==> src/rtl/div_unit_if.sv <==
// Request/response bundle between the execute stage and the divide unit.
// master drives requests and consumes results; slave is the divider.
interface div_unit_if #(
    parameter int XLEN = 64
);
    logic            req_valid_i;
    logic            req_ready_o;
    logic [XLEN-1:0] opr_a_i;
    logic [XLEN-1:0] opr_b_i;
    logic [1:0]      div_func_i;
    logic            word_op_i;
    logic            flush_i;
    logic            res_valid_o;
    logic            res_ready_i;
    logic [XLEN-1:0] div_res_o;

    modport master (
        output req_valid_i, opr_a_i, opr_b_i, div_func_i,
        output word_op_i, flush_i, res_ready_i,
        input  req_ready_o, res_valid_o, div_res_o
    );

    modport slave (
        input  req_valid_i, opr_a_i, opr_b_i, div_func_i,
        input  word_op_i, flush_i, res_ready_i,
        output req_ready_o, res_valid_o, div_res_o
    );
endinterface

==> src/rtl/div_unit.sv <==
// Iterative radix-2 restoring divider for DIV/DIVU/REM/REMU and W forms.
// DIV_FAST_SPECIAL_EN: divide-by-zero and overflow skip straight to DONE.
module div_unit #(
    parameter int XLEN = 64
) (
    input  logic        clk,
    input  logic        rst,
    div_unit_if.slave   bus
);
    typedef enum logic [1:0] {IDLE, CALC, FIX, DONE} state_e;

    state_e          state_q, state_d;
    logic [XLEN-1:0] quo_q, quo_d;
    logic [XLEN-1:0] rem_q, rem_d;
    logic [XLEN-1:0] dvs_q, dvs_d;
    logic [XLEN-1:0] dvd_q, dvd_d;
    logic [XLEN-1:0] res_q, res_d;
    logic [6:0]      cnt_q, cnt_d;
    logic            negq_q, negq_d;
    logic            negr_q, negr_d;
    logic            remop_q, remop_d;
    logic            word_q, word_d;
    logic            dz_q, dz_d;
    logic            ovf_q, ovf_d;
    logic            valid_q, valid_d;

    function automatic logic [XLEN-1:0] wsext(
        input logic [XLEN-1:0] v,
        input logic            w
    );
        return w ? {{(XLEN-32){v[31]}}, v[31:0]} : v;
    endfunction

    function automatic logic [XLEN-1:0] special(
        input logic [XLEN-1:0] a,
        input logic            r,
        input logic            dz
    );
        if (dz) return r ? a : '1;
        return r ? '0 : a;
    endfunction

    logic            sgn_in, sa_in, sb_in, dz_in, ovf_in, accept;
    logic [XLEN-1:0] a_ext, b_ext, mag_a, mag_b;

    assign sgn_in = ~bus.div_func_i[0];
    assign a_ext  = bus.word_op_i
                  ? {{(XLEN-32){sgn_in & bus.opr_a_i[31]}}, bus.opr_a_i[31:0]}
                  : bus.opr_a_i;
    assign b_ext  = bus.word_op_i
                  ? {{(XLEN-32){sgn_in & bus.opr_b_i[31]}}, bus.opr_b_i[31:0]}
                  : bus.opr_b_i;
    assign sa_in  = sgn_in & a_ext[XLEN-1];
    assign sb_in  = sgn_in & b_ext[XLEN-1];
    assign mag_a  = sa_in ? -a_ext : a_ext;
    assign mag_b  = sb_in ? -b_ext : b_ext;
    assign dz_in  = (b_ext == '0);
    // Most-negative dividend is the sign-extended 32-bit one for W ops.
    assign ovf_in = sgn_in & (&b_ext) & (bus.word_op_i
                  ? (a_ext == {{(XLEN-31){1'b1}}, 31'b0})
                  : (a_ext == {1'b1, {(XLEN-1){1'b0}}}));

    assign bus.req_ready_o = (state_q == IDLE) && !bus.flush_i;
    assign accept          = bus.req_valid_i && bus.req_ready_o;
    assign bus.res_valid_o = valid_q;
    assign bus.div_res_o   = res_q;

    logic [XLEN:0]   rem_sh, diff;
    logic            fits;
    logic [XLEN-1:0] q_full, q_sgn, r_sgn, fix_raw;

    assign rem_sh  = {rem_q, quo_q[XLEN-1]};
    assign diff    = rem_sh - {1'b0, dvs_q};
    assign fits    = ~diff[XLEN];
    assign q_full  = word_q ? {{(XLEN-32){1'b0}}, quo_q[31:0]} : quo_q;
    assign q_sgn   = negq_q ? -q_full : q_full;
    assign r_sgn   = negr_q ? -rem_q : rem_q;
    assign fix_raw = (dz_q | ovf_q) ? special(dvd_q, remop_q, dz_q)
                   : (remop_q ? r_sgn : q_sgn);

    always_comb begin
        state_d = state_q;
        quo_d   = quo_q;
        rem_d   = rem_q;
        dvs_d   = dvs_q;
        dvd_d   = dvd_q;
        res_d   = res_q;
        cnt_d   = cnt_q;
        negq_d  = negq_q;
        negr_d  = negr_q;
        remop_d = remop_q;
        word_d  = word_q;
        dz_d    = dz_q;
        ovf_d   = ovf_q;
        valid_d = valid_q;
        unique case (state_q)
            IDLE: if (accept) begin
                // W dividends start left-aligned so 32 shifts consume them.
                quo_d   = bus.word_op_i ? {mag_a[31:0], 32'b0} : mag_a;
                rem_d   = '0;
                dvs_d   = mag_b;
                dvd_d   = a_ext;
                cnt_d   = bus.word_op_i ? 7'd31 : 7'd63;
                negq_d  = sa_in ^ sb_in;
                negr_d  = sa_in;
                remop_d = bus.div_func_i[1];
                word_d  = bus.word_op_i;
                dz_d    = dz_in;
                ovf_d   = ovf_in;
                state_d = CALC;
`ifdef DIV_FAST_SPECIAL_EN
                if (dz_in | ovf_in) begin
                    res_d   = wsext(special(a_ext, bus.div_func_i[1], dz_in),
                                    bus.word_op_i);
                    valid_d = 1'b1;
                    state_d = DONE;
                end
`endif
            end
            CALC: begin
                quo_d = {quo_q[XLEN-2:0], fits};
                rem_d = fits ? diff[XLEN-1:0] : rem_sh[XLEN-1:0];
                cnt_d = cnt_q - 7'd1;
                if (cnt_q == 7'd0) state_d = FIX;
            end
            FIX: begin
                res_d   = wsext(fix_raw, word_q);
                valid_d = 1'b1;
                state_d = DONE;
            end
            DONE: if (bus.res_ready_i) begin
                valid_d = 1'b0;
                state_d = IDLE;
            end
        endcase
        if (bus.flush_i) begin
            state_d = IDLE;
            valid_d = 1'b0;
        end
    end

    always_ff @(posedge clk or posedge rst) begin
        if (rst) begin
            state_q <= IDLE;
            quo_q   <= '0;
            rem_q   <= '0;
            dvs_q   <= '0;
            dvd_q   <= '0;
            res_q   <= '0;
            cnt_q   <= '0;
            negq_q  <= 1'b0;
            negr_q  <= 1'b0;
            remop_q <= 1'b0;
            word_q  <= 1'b0;
            dz_q    <= 1'b0;
            ovf_q   <= 1'b0;
            valid_q <= 1'b0;
        end else begin
            state_q <= state_d;
            quo_q   <= quo_d;
            rem_q   <= rem_d;
            dvs_q   <= dvs_d;
            dvd_q   <= dvd_d;
            res_q   <= res_d;
            cnt_q   <= cnt_d;
            negq_q  <= negq_d;
            negr_q  <= negr_d;
            remop_q <= remop_d;
            word_q  <= word_d;
            dz_q    <= dz_d;
            ovf_q   <= ovf_d;
            valid_q <= valid_d;
        end
    end
endmodule

==> src/flat_wrapper.sv <==
// flat-port wrapper written by rule: the top's interface ports become plain ports
module div_unit_flat 
#(
    parameter int XLEN = 64
)
  (clk, rst, bus_req_valid_i, bus_opr_a_i, bus_opr_b_i, bus_div_func_i, bus_word_op_i, bus_flush_i, bus_res_ready_i, bus_req_ready_o, bus_res_valid_o, bus_div_res_o);
  div_unit_if #(.XLEN(XLEN)) bus_i ();
  input  logic clk;
  input  logic rst;
  input wire logic [$bits(bus_i.req_valid_i)-1:0] bus_req_valid_i;
  input wire logic [$bits(bus_i.opr_a_i)-1:0] bus_opr_a_i;
  input wire logic [$bits(bus_i.opr_b_i)-1:0] bus_opr_b_i;
  input wire logic [$bits(bus_i.div_func_i)-1:0] bus_div_func_i;
  input wire logic [$bits(bus_i.word_op_i)-1:0] bus_word_op_i;
  input wire logic [$bits(bus_i.flush_i)-1:0] bus_flush_i;
  input wire logic [$bits(bus_i.res_ready_i)-1:0] bus_res_ready_i;
  output wire logic [$bits(bus_i.req_ready_o)-1:0] bus_req_ready_o;
  output wire logic [$bits(bus_i.res_valid_o)-1:0] bus_res_valid_o;
  output wire logic [$bits(bus_i.div_res_o)-1:0] bus_div_res_o;
  assign bus_i.req_valid_i = bus_req_valid_i;
  assign bus_i.opr_a_i = bus_opr_a_i;
  assign bus_i.opr_b_i = bus_opr_b_i;
  assign bus_i.div_func_i = bus_div_func_i;
  assign bus_i.word_op_i = bus_word_op_i;
  assign bus_i.flush_i = bus_flush_i;
  assign bus_i.res_ready_i = bus_res_ready_i;
  assign bus_req_ready_o = bus_i.req_ready_o;
  assign bus_res_valid_o = bus_i.res_valid_o;
  assign bus_div_res_o = bus_i.div_res_o;
  div_unit #(.XLEN(XLEN)) u_core (.clk(clk), .rst(rst), .bus(bus_i));
endmodule
==> config.mk <==
export PLATFORM = ihp-sg13g2
export DESIGN_NAME = div_unit_flat
export DESIGN_NICKNAME = d
export VERILOG_FILES = /design/src/rtl/div_unit_if.sv /design/src/rtl/div_unit.sv /design/src/flat_wrapper.sv
export SDC_FILE = /design/constraint.sdc
export NUM_CORES = 2
export LEC_CHECK = 0
export BUFFER_PORTS_ARGS = -buffer_cell sg13g2_buf_2
export CAP_MARGIN = 10
export CORE_MARGIN = 22
export CORE_UTILIZATION = 40
export CTS_CLUSTER_SIZE = 5
export DETAILED_ROUTE_END_ITERATION = 10
export GPL_TIMING_DRIVEN = 0
export HOLD_SLACK_MARGIN = 0.02
export SETUP_SLACK_MARGIN = 0.3
export SLEW_MARGIN = 20
export SYNTH_ARGS = -nofsm -noshare
export SYNTH_HDL_FRONTEND = slang
export SYNTH_SLANG_ARGS = --single-unit
==> constraint.sdc <==
create_clock -name clk -period 13.2 [get_ports clk]
set_clock_uncertainty 0.05 [all_clocks]
set_input_delay 0 -clock clk [delete_from_list [all_inputs] [get_ports clk]]
set_output_delay 0 -clock clk [all_outputs]
set_load 0.005 [all_outputs]
Word level (Yosys, flattened, before mapping)
Cells that the tools add are included.
- register bits: 336
- output and inout bits: 66
- word-level logic and storage cells: 85
- $add $sub $neg: 6
- equality and inequality tests: 9
- muxes and demuxes: 33
- bitwise logic cells: 10
- reduce and logical (&&, ||, !) cells: 13
- operators by type and width (cell ; count):
    two-way mux 64 bit ; 18
    negator 64 bit ; 4
    one-hot mux 64 bit (2 select lines) ; 2
    equality test 64 bit, second input constant ; 2
    subtractor 65 x 64 -> 65 bit ; 1
    zero test 64 bit ; 1
    AND reduction 64 bit ; 1
    one-hot mux 7 bit (2 select lines) ; 1
    two-way mux 2 bit ; 4
    one-hot mux 2 bit (4 select lines) ; 1
    zero test 7 bit ; 1
    two-way mux 7 bit ; 1
    subtractor 7 x 1 -> 7 bit, second input constant ; 1
    bitwise AND 1 bit ; 6
    two-way mux 6 bit ; 1
    inequality test 3 x 2 -> 1 bit, second input constant ; 2
    AND reduction 2 bit ; 3
    equality test 2 bit, second input constant ; 2
    two-way mux 1 bit ; 4
    inequality test 3 bit, second input constant ; 1
    AND reduction 3 bit ; 1
    nonzero test 3 bit ; 1
    equality test 2 x 1 -> 1 bit, second input constant ; 1
    logical AND 1 bit ; 2
    8 further kinds ; 9

Logic depth before layout (Yosys ltp)
- depth after elaboration: 8
- gate-level depth with buffers: 22
- gate-level depth less buffers: 14

Worst setup path after synthesis
Ideal clock, no wire load.
- path kind: register to register
- start: register u_core.rem_q[0]
- end: register u_core.res_q[63] (netlist: u_core.bus.div_res_o[63])
- setup time: 0.122 ns
- arrival: 2.436 ns
- required time: 13.028 ns
- path slack: 10.592 ns
- stages on the path, launching flop included: 23
- buffers on the path: 8
- cell sequence: dfrbpq_1 buf_2 nor4_2 and4_1 buf_2 nand3b_1 buf_1 or4_1 buf_4 nand3b_1 buf_2 nand2b_1 buf_4 or4_1 buf_1 or3_1 buf_1 nor4_1 nor2_1 xnor2_1 o21ai_1 a221oi_1 nor2_1
- cells in the longest elaborated chain, start to end: 5
- RTL lines (element ; RTL line ; source):
    from (decl) ; div_unit.sv:14 ; logic [XLEN-1:0] rem_q, rem_d;
    from (signal assigned) ; div_unit.sv:161 ; rem_q <= rem_d;
    negator 64 bit ; div_unit.sv:77 ; assign r_sgn = negr_q ? -rem_q : rem_q;
    two-way mux 64 bit ; div_unit.sv:77 ;
    two-way mux 64 bit ; div_unit.sv:79 ; : (remop_q ? r_sgn : q_sgn);
    two-way mux 64 bit ; div_unit.sv:78 ; assign fix_raw = (dz_q | ovf_q) ? special(dvd_q, remop_q, dz_q)
    two-way mux 64 bit ; div_unit.sv:31 ; return w ? {{(XLEN-32){v[31]}}, v[31:0]} : v;
    to (signal assigned) ; div_unit.sv:164 ; res_q <= res_d;
    to (decl) ; div_unit.sv:17 ; logic [XLEN-1:0] res_q, res_d;
No other way between the ends.
A chain may end at the register's enable or synchronous reset.

Worst setup path in the final report
- start: register u_core.rem_q[41]
- end: register u_core.rem_q[47]
- cells in the longest elaborated chain, start to end: 3
- RTL lines (element ; RTL line ; source):
    subtractor 65 x 64 -> 65 bit ; div_unit.sv:73 ; assign diff = rem_sh - {1'b0, dvs_q};
    two-way mux 64 bit ; div_unit.sv:122 ; rem_d = fits ? diff[XLEN-1:0] : rem_sh[XLEN-1:0];
    one-hot mux 64 bit (2 select lines) ; div_unit.sv:96 ; unique case (state_q)
No other way between the ends.

==> impl_summary.md <==
Drt
After detailed routing, the Metal3 layer carries 80000 um of wire. The detail route stage leaves a number of antenna-violating nets equal to 0. The first detailed-routing pass ran for 5 iterations.

The remaining routing DRC violations is 0. The vias per cell is 6.921. The wire length the detailed router placed on Metal2 is 67380 um. For this block, the initial DRC count from the detailed router was 2805. The Metal4 wire length is 20430 um. The total wire length after detailed routing is 170600 um. The routed layout has 29790 vias. The wire length per cell is 39.64 um.

Worst setup path
For the worst setup path, the data arrival time is 4.31 ns. The depth of the worst register-to-register path is 22. The most numerous cell on the critical path is sg13g2_buf_1. The standard cell with the maximum stage delay on the critical path is sg13g2_nand4_1.

The setup check on the worst reg-to-reg path leaves a slack of 9.05 ns. The top fanout value on the critical path is 8. The launch instance of the worst register-to-register path is u_core.rem_q[41]. The maximum cell stage delay along the critical path is 0.36 ns.

The setup path with the least slack is of type reg -> reg. The worst register-to-register path ends at u_core.rem_q[47]. STA classifies the critical path endpoint as a register. The critical path data required time is 13.35 ns. Walking the worst path, the cells encountered are buf_1, buf_1, xor2_1, nor4_1, nand4_1, nand3b_1, a21oi_1, o21ai_1, nand4_1, nand3_1, buf_2, o21ai_1, o21ai_1, nand3_1, buf_2, buf_8, buf_1, buf_4, buf_1, nor4_1, a21oi_1, nand4_1. The element type at the critical path start is a register.

Logic synthesis
After synthesis, the largest family of logic cells by area is simple AND/OR/NAND/NOR gates. Counting every net in the synthesized netlist gives 3785. The register area share after synthesis is 34.59%. By area the synthesized netlist is led by sg13g2_dfrbpq_1 (35%), sg13g2_o21ai_1 (10%), sg13g2_xnor2_1 (7.6%). For this run, the number of Yosys warnings is 1. Averaged over all synthesized cells, the footprint is 13.04 sq um. Synthesis produced a netlist whose cell count is 3649. Of the total synthesized cell area, the portion taken by AND, OR, NAND and NOR gates is 23.22%. Of the post-synthesis cell area, the dominant cell type holds 34.59%. For this run, the leading register cell type out of synthesis is sg13g2_dfrbpq_1.

The xor-xnor portion of the synthesized cell area is 10.43%. The synthesized netlist devotes 20.07% of its cell area to compound gates. Multiplexer cells account for 2.021% of the synthesized area. In the synthesized netlist, the cells that appear most often are sg13g2_o21ai_1 (532), sg13g2_buf_1 (423), sg13g2_nand2_1 (414).

Counting distinct cell types in the post-synthesis netlist gives 34. The most instantiated library cell after synthesis is sg13g2_o21ai_1. The number of flip-flops and latches in the synthesized netlist is 336. After synthesis the cells add up to 47580 sq um. The post-synthesis cell type with the largest combined area is sg13g2_dfrbpq_1.

Pwr
For this design the total switching power over the nets is 1.549 mW. Power spread over the standard cell area amounts to 85.43 nW/um^2. The maximum ir drop on the vdd rail is 2909 uV. The design internal power is 3.374 mW. The clock network accounts for 30.5% of the total power.

The leakage dissipation is 4151 nW. The relative contribution of sequential cells to total power is 34.0%. The switching portion of total power is 31.44%. The logic gate share of total power is 35.5%.

Die
The number of placement rows is 91. For this configuration, the core starts out at a cell density of 40.14%. The die span in y is 388.9 um. The area of the core is 118500 sq um.

The die is 388.9 um wide. The die covers 151200 sq um. The tapcell count is 0. In this run the count of I/O pins placed on the die edge is 202.

Hold path
Along the worst hold path, the cell count comes to 5. The startpoint identified for the worst hold timing path is bus_opr_b_i[55]. The path with the worst hold slack has its endpoint at u_core.dvs_q[55].

The tightest min-delay check is of the in -> reg type.

Timing
The achievable frequency is 240.8 MHz. Adding up every negative setup slack in the final design gives 0 ns. Setup repair after global routing left no endpoint under its margin.

The final period demand of the worst path is 4.152 ns. The final worst slack is 9.048 ns. The max-slew violation count is 0.

The ratio of final minimum period to clock period is 31.46%. The count of final hold-check violations is 0. The setup violation total in the final timing report is 0. For the pin with the worst max-slew slack, the measured transition is 0.6269 ns. The worst pin sits at a relative slew slack of 75.00%. The number of max-fanout violations in the final report was 1.

Global routing
The largest net degree at the start of global routing is 17. The initial antenna violation count was 1. The number of global-route vias before repair is 28260. After global routing the overflow that remains totals 0. Global routing used 14.30% of the available tracks. The global-route wire length before repair is 238200 um.

Clocking
Buffers added to address setup during post-CTS repair amount to 0. The number of gates resized after CTS was 0. The clock tree from TritonCTS is built. The number of buffers on the longest clock path is 3.

The CTS H-tree depth is 4. Clock-pin slew was measured on the worst setup and hold paths at 0.02 ns. Counting the buffers created by CTS gives 85. Clock tree synthesis found a total of 336 sinks.

The worst-skew pair later-pin latency is 0.34 ns. The tree is rooted in a sg13g2_buf_16.

Final layout
From synthesis to final layout, the design area changed by 21.21%. Summing all non-filler instances in the final layout gives an area of 57680 sq um. For this run, the post-layout net count is 4429. The antenna diode count is 0. The core utilization of the finished layout is 48.65%. The number of filler instances in the final layout is 7104.

Cells with a size suffix above 1 make up 7.503% of the layout.

Placement
OpenSTA, run right after detailed placement, puts the worst setup slack at 9.177 ns. The standard cell area after detailed placement is 50810 sq um. The congestion estimate from routability-driven global placement came to 0.5972. The number of I/O port buffers is 148.

The detailed-placement wirelength estimate is 140200 um.

Run status
The final reports fail on fanout limit. The flow ran to the end, but the final reports show violations.

Flow run
The number of max-cap violations is 0.
cells in the final DEF (no fill, tap or decap), types with 101 or more instances in the layout:
master	instances
sg13g2_dfrbpq_1	336
sg13g2_nor2b_1	101
sg13g2_xnor2_1	250
sg13g2_a21oi_1	222
sg13g2_nand2_1	414
sg13g2_a22oi_1	109
sg13g2_nor2_1	275
sg13g2_dlygate4sd3_1	149
sg13g2_buf_2	194
sg13g2_inv_1	155
sg13g2_buf_1	683
sg13g2_o21ai_1	532
sg13g2_nand2b_1	113
worst max path at each step:
stage,from,slack (ns),cells past startpoint,endpoint
6_report,u_core.rem_q[41],9.05,22,u_core.rem_q[47]
5_1_grt,u_core.rem_q[41],8.82,22,u_core.rem_q[47]
2_1_floorplan,rst,7.28,1,u_core.bus.div_res_o[0]
4_1_cts,u_core.rem_q[41],9.18,22,u_core.rem_q[22]
3_3_place_gp,rst,4.38,2,u_core.bus.div_res_o[50]
3_5_place_dp,u_core.rem_q[41],9.18,22,u_core.rem_q[51]
stage by stage:
stage | cells | total power, mW | hold slack, ns
3_3_place_gp | 3797 | 3.296 | 0.1454
2_1_floorplan | 3649 | 2.873 | 0.04557
3_5_place_dp | 4057 | 3.342 | 0.1515
6_report | 4305 | 4.927 | 0.08785
4_1_cts | 4305 | 4.870 | 0.02053
5_1_grt | 4305 | 5.106 | 0.07373
state kept, by name, summed over array words and instances (netlist names), 2 cells and up:
register              cells
u_core.quo_q             64
u_core.rem_q             64
u_core.dvd_q             64
u_core.dvs_q             64
u_core.state_q            2
u_core.bus.div_res_o     64
u_core.cnt_q              7
power by group through the flow:
stage	Sequential [mW]	Clock [mW]	Combinational [mW]
2_1_floorplan	1.70	0	1.18
3_3_place_gp	1.72	0	1.57
3_5_place_dp	1.68	0	1.66
4_1_cts	1.67	1.49	1.70
5_1_grt	1.69	1.54	1.88
6_report	1.68	1.50	1.75
repair_timing:
| item | CTS | global route |
|---|---|---|
| endpoints found under the hold margin | 172 | 0 |
| hold buffers | 149 | 0 |
| endpoints found under the setup margin | 0 | 0 |
layout make-up:
| type | count | area, sq um | share of cell area (%) |
|---|---|---|---|
| multi-input cells | 2672 | 26530 | 46.00 |
| flip-flops and latches | 336 | 16460 | 28.54 |
| repair buffers | 557 | 5663 | 9.818 |
| clock buffers | 98 | 4424 | 7.670 |
| plain buffers | 487 | 3758 | 6.515 |
| inverters | 154 | 838.3 | 1.453 |
| clock inverters | 1 | 5.443 | 0.009438 |
critical path, delay by kind of cell (launching register included):
family	cells	cell delay, ns
buf+inv	8	1.46
simple gates	8	1.34
xor+xnor	1	0.13
compound gates	5	0.84
flops	1	0.17
kinds of logic (layout without fill, tap and decap cells):
logic type	count (synthesis)	after routing
AOI/OAI and AO/OA	973	973
xor gates and xnor gates	342	342
buffers and inverters	641	1297
DFF	336	336
muxes	53	53
and+or+nand+nor	1304	1304
routing by layer:
layer	global-route usage (%)	share of wire, %
Metal5	0.3937	1.7
Metal2	30.20	39
Metal3	24.52	47
Metal4	2.792	12
(Power assumes the default switching activity.)
